$ cat src/rtl/seq_det_ctrl.sv
// Serial pattern detector with a configurable pattern, length, overlap mode and bit window.
// Runs IDLE -> RUN -> DONE; y is a registered match pulse and done marks the end of a run.
module seq_det_ctrl #(
  parameter  int PAT_W = 8,
  parameter  int CNT_W = 8,
  localparam int LEN_W = (PAT_W > 1) ? $clog2(PAT_W) : 1,
  localparam int FIL_W = $clog2(PAT_W + 1)
) (
  input  logic             clk,
  input  logic             rst,
  input  logic             cfg_we,
  input  logic [PAT_W-1:0] cfg_pattern,
  input  logic [LEN_W-1:0] cfg_len,
  input  logic             cfg_overlap,
  input  logic [CNT_W-1:0] cfg_window,
  input  logic             start,
  input  logic             stop,
  input  logic             x,
  input  logic             x_valid,
  output logic             busy,
  output logic             y,
  output logic [CNT_W-1:0] match_cnt,
  output logic             done
);

  typedef enum logic [1:0] {IDLE, RUN, DONE} state_t;
  state_t state, state_nxt;

  logic [PAT_W-1:0] pat_q, hist, hist_nxt, mask;
  logic [LEN_W-1:0] len_q;
  logic             ovl_q;
  logic [CNT_W-1:0] win_q, bit_cnt, bit_nxt;
  logic [FIL_W-1:0] fill, fill_nxt;
  logic             match, win_hit;

  always_ff @(posedge clk) begin
    if (!rst) state <= IDLE;
    else      state <= state_nxt;
  end

  always_comb begin
    state_nxt = state;
    busy      = 1'b0;
    done      = 1'b0;
    case (state)
      IDLE: if (start) state_nxt = RUN;
      RUN: begin
        busy = 1'b1;
        if (stop || (x_valid && win_hit)) state_nxt = DONE;
      end
      DONE: begin
        done      = 1'b1;
        state_nxt = IDLE;
      end
      default: state_nxt = IDLE;
    endcase
  end

  // Post-shift view of the history: the match decision uses the bit arriving this edge.
  always_comb begin
    hist_nxt = {hist[PAT_W-2:0], x};
    fill_nxt = (fill == FIL_W'(PAT_W)) ? fill : fill + 1'b1;
    bit_nxt  = bit_cnt + 1'b1;
    mask     = '0;
    for (int i = 0; i < PAT_W; i++) mask[i] = (i <= int'(len_q));
    match    = (int'(fill_nxt) > int'(len_q)) && (((hist_nxt ^ pat_q) & mask) == '0);
    win_hit  = (win_q != '0) && (bit_nxt == win_q);
  end

  always_ff @(posedge clk) begin
    if (!rst) begin
      pat_q     <= '0;
      len_q     <= '0;
      ovl_q     <= 1'b1;
      win_q     <= '0;
      hist      <= '0;
      fill      <= '0;
      bit_cnt   <= '0;
      match_cnt <= '0;
      y         <= 1'b0;
    end else begin
      y <= 1'b0;
      if (state == IDLE && cfg_we) begin
        pat_q <= cfg_pattern;
        len_q <= cfg_len;
        ovl_q <= cfg_overlap;
        win_q <= cfg_window;
      end
      if (state == IDLE && start) begin
        hist      <= '0;
        fill      <= '0;
        bit_cnt   <= '0;
        match_cnt <= '0;
      end else if (state == RUN && x_valid) begin
        hist    <= hist_nxt;
        bit_cnt <= bit_nxt;
        // Non-overlapping mode demands len fresh bits after every hit.
        fill    <= (match && !ovl_q) ? '0 : fill_nxt;
        if (match) begin
          y <= 1'b1;
          if (match_cnt != '1) match_cnt <= match_cnt + 1'b1;
        end
      end
    end
  end

endmodule

$ cat config.mk
export PLATFORM = ihp-sg13g2
export DESIGN_NAME = seq_det_ctrl
export DESIGN_NICKNAME = d
export VERILOG_FILES = /design/src/rtl/seq_det_ctrl.sv
export SDC_FILE = /design/constraint.sdc
export NUM_CORES = 1
export LEC_CHECK = 0
export ABC_CLOCK_PERIOD_IN_PS = 1700
export BUFFER_PORTS_ARGS = -buffer_cell sg13g2_buf_2
export CORE_MARGIN = 30
export CORE_UTILIZATION = 54
export DETAILED_ROUTE_END_ITERATION = 6
export MAX_ROUTING_LAYER = Metal4
export PLACE_DENSITY = 0.78
export REMOVE_ABC_BUFFERS = 1
export SETUP_SLACK_MARGIN = 0.5
export SYNTH_ARGS = -nofsm -noshare
export SYNTH_HDL_FRONTEND = slang
export SYNTH_SLANG_ARGS = --single-unit
$ cat constraint.sdc
create_clock -name clk -period 1.7 [get_ports clk]
set_input_delay 0 -clock clk [delete_from_list [all_inputs] [get_ports clk]]
set_output_delay 0 -clock clk [all_outputs]
set_load 0.01 [all_outputs]
; Word-level counts from Yosys, hierarchy flattened
; Index checks and enable logic that the tools add are counted.
[word_totals]
rom_bits = 0
memories = 0
register_bits = 50
latch_bits = 0
word_cells = 56
ram_bits = 0
output_inout_bits = 11
[op_classes]
eq_ne = 7
bitwise = 4
n_div = 0
n_mux = 8
addsub = 3
magnitude_cmp = 8
reduce_logical = 16
multipliers = 0
n_shift = 0
[ops]
columns = operator, count
row1 = $add 8x1->8 const B, 2
row2 = $le 3x3->1 const A, 4
row3 = $and 8x8->8, 1
row4 = $eq 8x8->1, 1
row5 = $logic_not 8->1, 1
row6 = $mux 4, 2
row7 = $ne 8x8->1 const B, 1
row8 = $reduce_bool 8->1, 1
row9 = $xor 8x8->8, 1
row10 = $logic_and 1x1->1, 7
row11 = $le 2x3->1 const A, 2
row12 = $add 4x1->4 const B, 1
row13 = $eq 4x4->1 const B, 1
row14 = $gt 4x3->1, 1
row15 = $mux 2, 2
row16 = $ne 2x2->1 const B, 2
row17 = $pmux 2 s2, 1
row18 = $le 1x3->1 const A, 1
row19 = $mux 1, 3
row20 = $reduce_and 3->1, 1
row21 = $reduce_or 3->1, 1
row22 = $eq 2x1->1 const B, 1
row23 = $eq 2x2->1 const B, 1
row24 = $logic_not 2->1, 1
row25 = other kinds (5), 6

; Longest topological paths before layout
; Gate-level depths: netlist (run 1).
[depth]
ltp_word = 7
ltp_mapped = 8
depth_no_buf = 6

; Worst setup path after synthesis (run 1)
; No wires, ideal clock.
[synth_path]
path_type = register to register
startpoint = register hist[2]
endpoint = register match_cnt[1]
period_less_slack_ns = 1.256
slack_ns = 0.444
arrival_time_ns = 1.135
path_stages_with_launch = 7
setup_time_ns = 0.122
cell_sequence = dfrbpq_1 -> xor2_1 -> a21o_1 -> a221oi_1 -> nand3_1 -> nor3_2 -> mux2_1
[synth_between]
elab_chain_cells = 5
[synth_lines]
columns = item, line
row1 = "start, declared", 29  ; logic [PAT_W-1:0] pat_q, hist, hist_nxt, mask;
row2 = "start signal, assigned", 95  ; hist <= hist_nxt;
row3 = $xor 8x8->8, 66  ; match = (int'(fill_nxt) > int'(len_q)) && (((hist_nxt ^ pat_q) & mask) == '0);
row4 = $and 8x8->8, 66
row5 = $logic_not 8->1, 66
row6 = $logic_and 1x1->1, 66
row7 = $reduce_and 3->1 (no source line), -
row8 = "end signal, assigned", 101  ; if (match_cnt != '1) match_cnt <= match_cnt + 1'b1;
row9 = "end, declared", 22  ; output logic [CNT_W-1:0] match_cnt,
; Every way passes these cells.
; A chain may end at the register's enable or synchronous reset.

; Worst setup path after layout (run 1)
; Same ends and word-level chain as after synthesis.

==> results of run 1 <==
[layout make-up]
cell class | instances | area share
Clock buffer | 9 | 0.0197
Clock inverter | 6 | 0.00492
Inverter | 12 | 0.00983
Multi-Input combinational cell | 243 | 0.369
Sequential cell | 50 | 0.372
Tie cell | 50 | 0.0546
Timing Repair Buffer | 111 | 0.169
[layer usage]
layer,track usage,vias to the layer above,routed length [microns]
Metal4,0.00112,0,396
Metal2,0.152,1137,5600
Metal5,-,-,0
Metal3,0.0866,73,4320
Metal1,-,1406,-
[cell families (layout without fill, tap and decap cells)]
kind of cell | after synthesis | in the layout | share of synthesized area
multiplexers | 6 | 6 | 0.0216
other | 1 | 50 | 0.00144
AND/OR/NAND/NOR | 162 | 162 | 0.279
buffers and inverters | 30 | 138 | 0.0399
AO/OA/AOI/OAI | 50 | 50 | 0.101
flip-flops | 50 | 50 | 0.485
XOR/XNOR | 25 | 25 | 0.0719
[final timing paths]
| check | startpoint | end | slack, ps | cells after the start |
|---|---|---|---|---|
| min reg2reg | win_q[3] | win_q[3] | 310 | 2 |
| min | start | state[0] | 30 | 4 |
| max | hist[2] | match_cnt[1] | 430 | 7 |
| max reg2reg | hist[2] | match_cnt[1] | 430 | 7 |
[power by group through the flow]
stage	sequential, mW	clock, mW	combinational [mW]
5_1_grt	1.65	0.527	0.304
3_5_place_dp	1.67	0	0.201
3_3_place_gp	1.67	0	0.196
2_1_floorplan	1.67	0	0.123
4_1_cts	1.65	0.484	0.253
6_report	1.65	0.468	0.276
[timing repair]
item                                    in CTS  in global routing
pin swaps                                   13                 21
hold buffers                                23                  0
setup buffers                               21                  9
endpoints found under the setup margin      17                 38
gates resized for setup                     22                 11
endpoints found under the hold margin       23                  0
[synthesized netlist by cell type (all sizes together), types with 5 or more instances]
cell and instances:
dfrbpq 50, inv 12, a21oi 32, and2 9
nand3 35, a221oi 7, nor2 25, nor3 14
xnor2 12, mux2 6, xor2 13, nand2b 5
buf 18, o21ai 6, nor2b 10, nand2 45
nand4 6
[metrics by stage]
stage               total power [mW]  area (sq um)
finish                          2.40          6640
global route                    2.48          6640
CTS                             2.39          6510
detailed placement              1.87          5760
global placement                1.87          5760
floorplan                       1.79          5270
[worst max-delay path, stage by stage, from the launching register on]
cell and delay, ps:
dfrbpq_2 190, xor2_1 110, a21o_1 130, a221oi_1 140, buf_2 150, nand3_1 150, nor3_2 130, mux2_1 170
[flip-flops by register name (all words and copies together) (netlist names)]
register and flops:
y 1, fill 4, len_q 3, ovl_q 1
pat_q 8, match_cnt 8, state 2, bit_cnt 8
hist 7, win_q 8
==> impl_metrics.csv, run 1 <==
group,metric,value,unit
outcome,run_status,"finished, final reports clean",
worst_setup_path,crit_fanout,6,
drt,first_iter_violations,200,
sta,finalCriticalPeriod,1270,ps
worst_setup_path,critPathLaunchType,"flip-flop",
worst_setup_path,critPathRequiredTime,1830,ps
cells_and_area,antenna_cells,0,
clocking,cts_sinks,50,
sta,relSlewSlack,0.890,
clocking,clk_latency,240,ps
logic_synthesis,ys_ff_latch,50,
clocking,clock-root-buffer,"buf_4",
placed_design,place_congestion,0.620,
cells_and_area,multi_input_area,2450,sq um
logic_synthesis,yosys-top-cells-area,"dfrbpq_1, nand2_1, nand3_1, a21oi_1, xor2_1",
logic_synthesis,syn_area,5050,sq um
drt,wl_per_cell,21.4,microns
logic_synthesis,synth_ff_type,"dfrbpq_1",
pwr,comb_power_share,0.115,
cells_and_area,drive_gt1_frac,0.175,
floorplan,start_util,0.556,
grt,track_usage,0.0804,
pwr,clkPwrFrac,0.195,
placed_design,dp_slack,277,ps
pwr,p_sw,0.429,mW
clocking,cts_tree,"built",
floorplan,n_tap_cell,0,
sta,skew,6.38,ps
floorplan,core,9070,sq um
pwr,ir_drop,0.00540,V
drt,drc,0,
hold_path,hp-class,"in -> reg",
pwr,power_density,361,nW/um^2
pwr,seqPwrFrac,0.689,
logic_synthesis,synthCells,324,
pwr,leakagePower,191,nW
drt,dr_total_vias,2616,
clocking,htree_levels,3,
grt,grt_overflow,0,
cells_and_area,nNetsFinal,504,
run,cap_violations,0,
sta,min_period_over_period,0.746,
sta,drv_fanout,0,
sta,whs,30.3,ps
worst_setup_path,worstSetupPathType,"reg -> reg",
cells_and_area,utilization,0.732,
sta,setup_ws,431,ps
grt,grt_max_degree,9,
clocking,clk_pin_slew,50,ps
sta,setup_viol,0,
drt,routed_wl,10.3,mm
floorplan,dieArea,24500,sq um
cells_and_area,final_common_cell,"tiehi",
sta,tightest_slew,276,ps
sta,finalHoldViolations,0,
cells_and_area,area.sequential,2470,sq um
worst_setup_path,end_kind,"flip-flop",
logic_synthesis,ys_types,28,
cells_and_area,fin_cells,481,
drt,viasPerCell,5.44,
logic_synthesis,yosysWarnings,1,
placed_design,port_buffers,37,
drt,ant_nets,0,
sta,fmax,788,MHz
cells_and_area,fill_cells,409,
pwr,p_sw_frac,0.179,
floorplan,ios,38,
worst_setup_path,worst_ep_arrival_time,1400,ps
floorplan,die_height,157,microns
cells_and_area,mostFrequentLayoutCells,"tiehi, nand2_1, buf_2, buf_1, dfrbpq_1",
placed_design,placed_cells,413,
logic_synthesis,yosysTopAreaCell,"dfrbpq_1",
grt,grt_pass1_vias,2622,
logic_synthesis,ys_seq_area_frac,0.485,
grt,antenna_found_initial,0,
sta,rsz0062_at_grt,"true",
drt,drt_first_pass_iters,4,
clocking,cts_max_path_buffers,2,
pwr,p_int,1.97,mW
cells_and_area,syn2layout_area_growth,31.6,%
logic_synthesis,synth_top_area_share,0.485,
sta,final_max_slew_viol_count,0,
grt,grt_pass1_wl,16.1,mm
floorplan,die_w,157,microns
logic_synthesis,synth_area_per_cell,15.6,sq um
placed_design,hpwl,7.34,mm
floorplan,row_count,25,
clocking,cts_made_buffers,9,
sta,tns,0,ps
Note: power is estimated with default switching activity, not from simulation.
==> run 2: changes to the inputs <==
--- a/config.mk
+++ b/config.mk
@@ -5,7 +5,7 @@
 export SDC_FILE = /design/constraint.sdc
 export NUM_CORES = 1
 export LEC_CHECK = 0
-export ABC_CLOCK_PERIOD_IN_PS = 1700
+export ABC_CLOCK_PERIOD_IN_PS = 1200
 export BUFFER_PORTS_ARGS = -buffer_cell sg13g2_buf_2
 export CORE_MARGIN = 30
 export CORE_UTILIZATION = 54
==> constraint.sdc (replaced) <==
create_clock -name clk -period 1.2 [get_ports clk]
set_input_delay 0 -clock clk [delete_from_list [all_inputs] [get_ports clk]]
set_output_delay 0 -clock clk [all_outputs]
set_load 0.01 [all_outputs]
==> run 2 against run 1 <==
  * The run now ends with negative setup slack unresolved
  * Highest routed layer unchanged
  * Die area stayed put
  * Total power is 49% higher
  * First-iteration DRC count is 1.0% lower
  * Final area is 11% higher
  * Clock skew is 2.0 ps lower
  * Cell count is 6.7% higher
  * Global-route usage is 0.92 points higher
==> impl_metrics.csv, run 2 (synthesis gave the netlist of run 1 again) <==
group,metric,value,unit
floorplan,n_tap_cell,0,
worst_setup_path,worst_ep_arrival_time,1500,ps
drt,drt-metal2-wl,6.78,mm
grt,antenna_found_initial,0,
cells_and_area,drive_gt1_frac,0.296,
sta,final_max_slew_viol_count,0,
worst_setup_path,worstSetupPathType,"reg -> reg",
sta,drv_fanout,0,
grt,grt_max_degree,9,
sta,finalCriticalPeriod,1380,ps
sta,finalHoldViolations,0,
clocking,clock-root-buffer,"buf_4",
grt,grt_pass1_wl,18.0,mm
floorplan,ios,38,
clocking,cts_made_buffers,9,
worst_setup_path,critPathLaunchType,"flip-flop",
floorplan,start_util,0.556,
pwr,seqPwrFrac,0.656,
drt,drc,0,
cells_and_area,antenna_cells,0,
clocking,cts_tree,"built",
worst_setup_path,end_kind,"flip-flop",
drt,routed_wl,12.3,mm
sta,skew,4.35,ps
worst_setup_path,critPathRequiredTime,1320,ps
drt,route.metal4.wl,669,microns
sta,setup_ws,-180,ps
clocking,cts_max_path_buffers,2,
pwr,p_int,2.89,mW
cells_and_area,syn2layout_area_growth,46.7,%
clocking,htree_levels,3,
sta,rsz0062_at_grt,"true",
pwr,clkPwrFrac,0.191,
placed_design,placed_cells,452,
outcome,run_status,"complete, but fails checks",
cells_and_area,fin_cells,513,
floorplan,die_w,157,microns
sta,tightest_slew,275,ps
sta,tns,-1800,ps
sta,fmax,725,MHz
clocking,clk_latency,230,ps
floorplan,row_count,25,
worst_setup_path,crit_fanout,5,
drt,first_iter_violations,198,
cells_and_area,mostFrequentLayoutCells,"buf_2, tiehi, buf_1, dfrbpq_1, nand3_1",
pwr,leakagePower,165,nW
clocking,cts_sinks,50,
pwr,p_sw,0.680,mW
clocking,clk_pin_slew,50,ps
cells_and_area,utilization,0.816,
pwr,p_sw_frac,0.190,
drt,dr_total_vias,2858,
floorplan,die_height,157,microns
drt,drt_first_pass_iters,4,
run,cap_violations,0,
placed_design,hpwl,8.02,mm
placed_design,port_buffers,37,
hold_path,hp-class,"in -> reg",
sta,relSlewSlack,0.890,
grt,grt_overflow,0,
pwr,ir_drop,0.00560,V
placed_design,place_congestion,0.615,
floorplan,dieArea,24500,sq um
drt,wl_metal3,4.82,mm
worst_setup_path,reg2reg_slack,-180,ps
cells_and_area,final_common_cell,"buf_2",
drt,ant_nets,0,
drt,wl_per_cell,23.9,microns
pwr,power_density,482,nW/um^2
grt,grt_pass1_vias,2826,
drt,viasPerCell,5.57,
floorplan,core,9070,sq um
pwr,total_power,3.57,mW
pwr,comb_power_share,0.153,
grt,track_usage,0.0896,
sta,min_period_over_period,1.15,
sta,setup_viol,13,
cells_and_area,nNetsFinal,536,
outcome,violations,"negative setup slack",
## run 2: changes by cell type in the layout (fill, tap and decap cells not counted), moves of 2 or more
cell,before,now
nor3_2,6,9
a21oi_1,31,19
buf_1,41,46
nor2_2,3,7
nand2_2,1,23
buf_8,1,16
nor2_1,22,18
buf_16,0,2
nor3_1,8,5
buf_2,44,53
nand2_1,44,22
a21oi_2,1,13
## run 2: what timing repair did
action	4_1_cts	5_1_grt
pin swaps	46	18
cloned	0	0
hold endpoints to repair	23	0
endpoints found under the setup margin	51	54
resized for setup	92	28
setup buffers	15	7
hold buffers	24	0
## run 2: layer usage
layer | vias up | global-route usage | share of wire
Metal5 | - | - | 0
Metal4 | 0 | 0 | 0.055
Metal3 | 98 | 0.0918 | 0.39
Metal2 | 1282 | 0.177 | 0.55
Metal1 | 1478 | - | -
## run 2: path summary, 6_finish.rpt
kind / cells after the start / end / start
max: 7 / match_cnt[1] / fill[1]
min: 3 / pat_q[0] / cfg_we
max reg2reg: 7 / match_cnt[1] / fill[1]
min reg2reg: 2 / pat_q[5] / pat_q[5]
## run 2: worst max-delay path: stages (launching register included)
cell	delay, ps
dfrbpq_2	220
nand2b_1	90
a221oi_1	200
a221oi_1	150
nand3b_1	190
buf_2	140
nor3_2	100
mux2_1	180
## run 2: metrics by stage
step / setup WS (ps) / hold slack [ps] / instance area (sq um)
floorplan: -254 / 80.7 / 5270
global placement: -44.3 / 175 / 6060
detailed placement: -87.3 / 179 / 6060
CTS: -72.8 / 20.6 / 7180
global route: -244 / 15.1 / 7400
finish: -180 / 33.2 / 7400
## run 2: power by group through the flow
stage / combinational, mW / clock, mW / sequential [mW]
floorplan: 0.174 / 0 / 2.36
global placement: 0.313 / 0 / 2.37
detailed placement: 0.323 / 0 / 2.37
CTS: 0.483 / 0.694 / 2.34
global route: 0.587 / 0.761 / 2.34
finish: 0.548 / 0.681 / 2.34
## run 2: area by class of cell
| cell class | count | area [sq um] |
|---|---|---|
| clock buffer | 9 | 131 |
| clock inverter | 6 | 32.7 |
| fill | 332 | 1670 |
| inverter | 12 | 65.3 |
| multi-input combinational | 243 | 2630 |
| sequential | 50 | 2470 |
| tie | 50 | 363 |
| timing repair buffer | 143 | 1700 |
==> run 3: changes to the inputs <==
--- a/config.mk
+++ b/config.mk
@@ -17,3 +17,4 @@
 export SYNTH_ARGS = -nofsm -noshare
 export SYNTH_HDL_FRONTEND = slang
 export SYNTH_SLANG_ARGS = --single-unit
+export TNS_END_PERCENT = 1
==> run 3 against run 2 <==
  * Global-route usage fell by 0.52 points
  * Register-to-register slack gained 100 ps
  * Core utilization fell by 3.6 points
  * First-iteration DRC count shrank 15%
  * Sequential cell count stayed put
  * The flow still finishes with violations (negative setup slack)
  * Sequential power barely moved
  * Sequential share of layout area is 1.5 points higher
  * Combinational power decreased by 13%
  * Critical path depth unchanged
==> impl_metrics.csv, run 3 (synthesis gave the netlist of run 1 again) <==
group,metric,value,unit
floorplan,die_height,157,microns
worst_setup_path,end_kind,"flip-flop",
placed_design,placed_area,6060,sq um
drt,routed_wl,11.2,mm
cells_and_area,drive_gt1_frac,0.267,
worst_setup_path,timing.rr.end,"match_cnt[1]",
grt,antenna_found_initial,0,
pwr,ir_drop,0.00555,V
clocking,clock-root-buffer,"buf_4",
pwr,comb_power_share,0.137,
cells_and_area,antenna_cells,0,
drt,ant_nets,0,
cells_and_area,area.sequential,2470,sq um
pwr,p_int,2.85,mW
drt,first_iter_violations,168,
clocking,cts_max_path_buffers,2,
sta,fmax,783,MHz
sta,finalCriticalPeriod,1280,ps
hold_path,worstHoldStart,"rst",
cells_and_area,multi_input_area,2590,sq um
sta,tightest_slew,295,ps
floorplan,core,9070,sq um
grt,grt_pass1_wl,17.0,mm
cells_and_area,fill_cells,390,
floorplan,row_count,25,
placed_design,placed_cells,452,
drt,drt-metal2-wl,6.51,mm
cells_and_area,final_common_cell,"tiehi",
clocking,cts_made_buffers,9,
pwr,p_sw_frac,0.186,
sta,min_period_over_period,1.06,
pwr,power_density,493,nW/um^2
sta,setup_ws,-76.5,ps
floorplan,dieArea,24500,sq um
clocking,clk_pin_slew,50,ps
pwr,p_sw,0.648,mW
worst_setup_path,crit_fanout,6,
worst_setup_path,critPathLaunchType,"flip-flop",
clocking,htree_levels,3,
outcome,violations,"negative setup slack",
cells_and_area,utilization,0.781,
grt,grt_pass1_vias,2712,
clocking,clk_latency,230,ps
drt,route.metal4.wl,367,microns
drt,drt_first_pass_iters,4,
sta,rsz0062_at_grt,"true",
floorplan,ios,38,
clocking,cts_tree,"built",
hold_path,hold_depth,4,
grt,grt_overflow,0,
cells_and_area,final_area,7080,sq um
cells_and_area,syn2layout_area_growth,40.3,%
sta,drv_fanout,0,
sta,setup_viol,9,
drt,drc,0,
floorplan,n_tap_cell,0,
drt,wl_metal3,4.32,mm
worst_setup_path,critPathRequiredTime,1320,ps
drt,wl_per_cell,22.8,microns
clocking,cts_sinks,50,
clocking,cts_setup_buffers,0,
grt,grt_max_degree,9,
floorplan,die_w,157,microns
hold_path,hp-class,"in -> reg",
worst_setup_path,worstSetupPathType,"reg -> reg",
worst_setup_path,worst_ep_arrival_time,1390,ps
cells_and_area,fin_cells,491,
pwr,clkPwrFrac,0.192,
pwr,leakagePower,171,nW
worst_setup_path,timing.rr.start,"pat_q[1]",
placed_design,port_buffers,37,
drt,dr_total_vias,2734,
grt,track_usage,0.0845,
sta,relSlewSlack,0.882,
pwr,seqPwrFrac,0.671,
drt,highest_layer,"Metal4",
worst_setup_path,reg2reg_depth,7,
run,cap_violations,0,
cells_and_area,mostFrequentLayoutCells,"tiehi, buf_2, dfrbpq_1, nand3_1, buf_1",
placed_design,place_congestion,0.615,
placed_design,hpwl,8.02,mm
sta,skew,4.18,ps
cells_and_area,nNetsFinal,514,
sta,final_max_slew_viol_count,0,
floorplan,start_util,0.556,
outcome,run_status,"complete, but fails checks",
sta,finalHoldViolations,0,
worst_setup_path,reg2reg_slack,-80,ps
hold_path,holdPathEnd,"state[0]",
drt,viasPerCell,5.57,
[run 3: cell types whose count changed in the layout (fill, tap and decap cells not counted), moves of 3 or more]
cell	delta
nand2_2	-3
nand2_1	+3
nor2_1	+5
buf_2	-6
nor2_2	-5
buf_1	-12
[run 3: cell type report]
class | instances | share of cell area
multi-input combinational | 243 | 0.366
sequential | 50 | 0.349
timing repair buffer | 121 | 0.201
tie | 50 | 0.0512
clock buffer | 9 | 0.0184
inverter | 12 | 0.00922
clock inverter | 6 | 0.00461
[run 3: stage by stage]
| stage | setup TNS, ps | power (mW) | hold slack [ps] | setup slack (ps) |
|---|---|---|---|---|
| after floorplan | -8540 | 2.54 | 80.7 | -254 |
| after global placement | -151 | 2.68 | 175 | -44.3 |
| after detailed placement | -556 | 2.69 | 179 | -87.3 |
| after CTS | -296 | 3.44 | 18.8 | -73.7 |
| after global routing | -1300 | 3.62 | 12.7 | -186 |
| final | -336 | 3.49 | 38.2 | -76.5 |
[run 3: worst max path at each step]
stage                         from      endpoint  slack [ps]  depth (start not counted)
after global placement     fill[1]  match_cnt[7]         -40                          7
after detailed placement   fill[1]  match_cnt[7]         -90                          7
after global routing       hist[6]  match_cnt[3]        -190                          7
after CTS                  hist[2]  match_cnt[1]         -70                          7
final                     pat_q[1]  match_cnt[1]         -80                          7
after floorplan           state[0]       fill[0]        -250                          4
[run 3: per-layer routing]
layer | vias to the layer above | GRT usage
Metal4 | 0 | 0.000373
Metal2 | 1226 | 0.165
Metal5 | - | -
Metal3 | 74 | 0.0871
Metal1 | 1434 | -
[run 3: timing repair]
| action | CTS | global route |
|---|---|---|
| hold buffers | 24 | 0 |
| endpoints found under the setup margin | 51 | 54 |
| endpoints found under the hold margin | 23 | 0 |
| gates cloned | 0 | 0 |
| resized for setup | 51 | 47 |
| pin swaps | 30 | 29 |
[run 3: power groups by stage]
stage | sequential, mW | clock [mW] | combinational, mW
2_1_floorplan | 2.36 | 0 | 0.174
3_3_place_gp | 2.37 | 0 | 0.313
3_5_place_dp | 2.37 | 0 | 0.323
4_1_cts | 2.34 | 0.694 | 0.406
5_1_grt | 2.34 | 0.757 | 0.517
6_report | 2.34 | 0.672 | 0.477
[run 3: worst max-delay path, stage by stage (launching register included)]
cell      delay, ps
dfrbpq_1        200
xor2_1          120
a21o_1          120
a221oi_1        130
buf_2           150
nand3_1         160
nor3_2          110
mux2_1          170
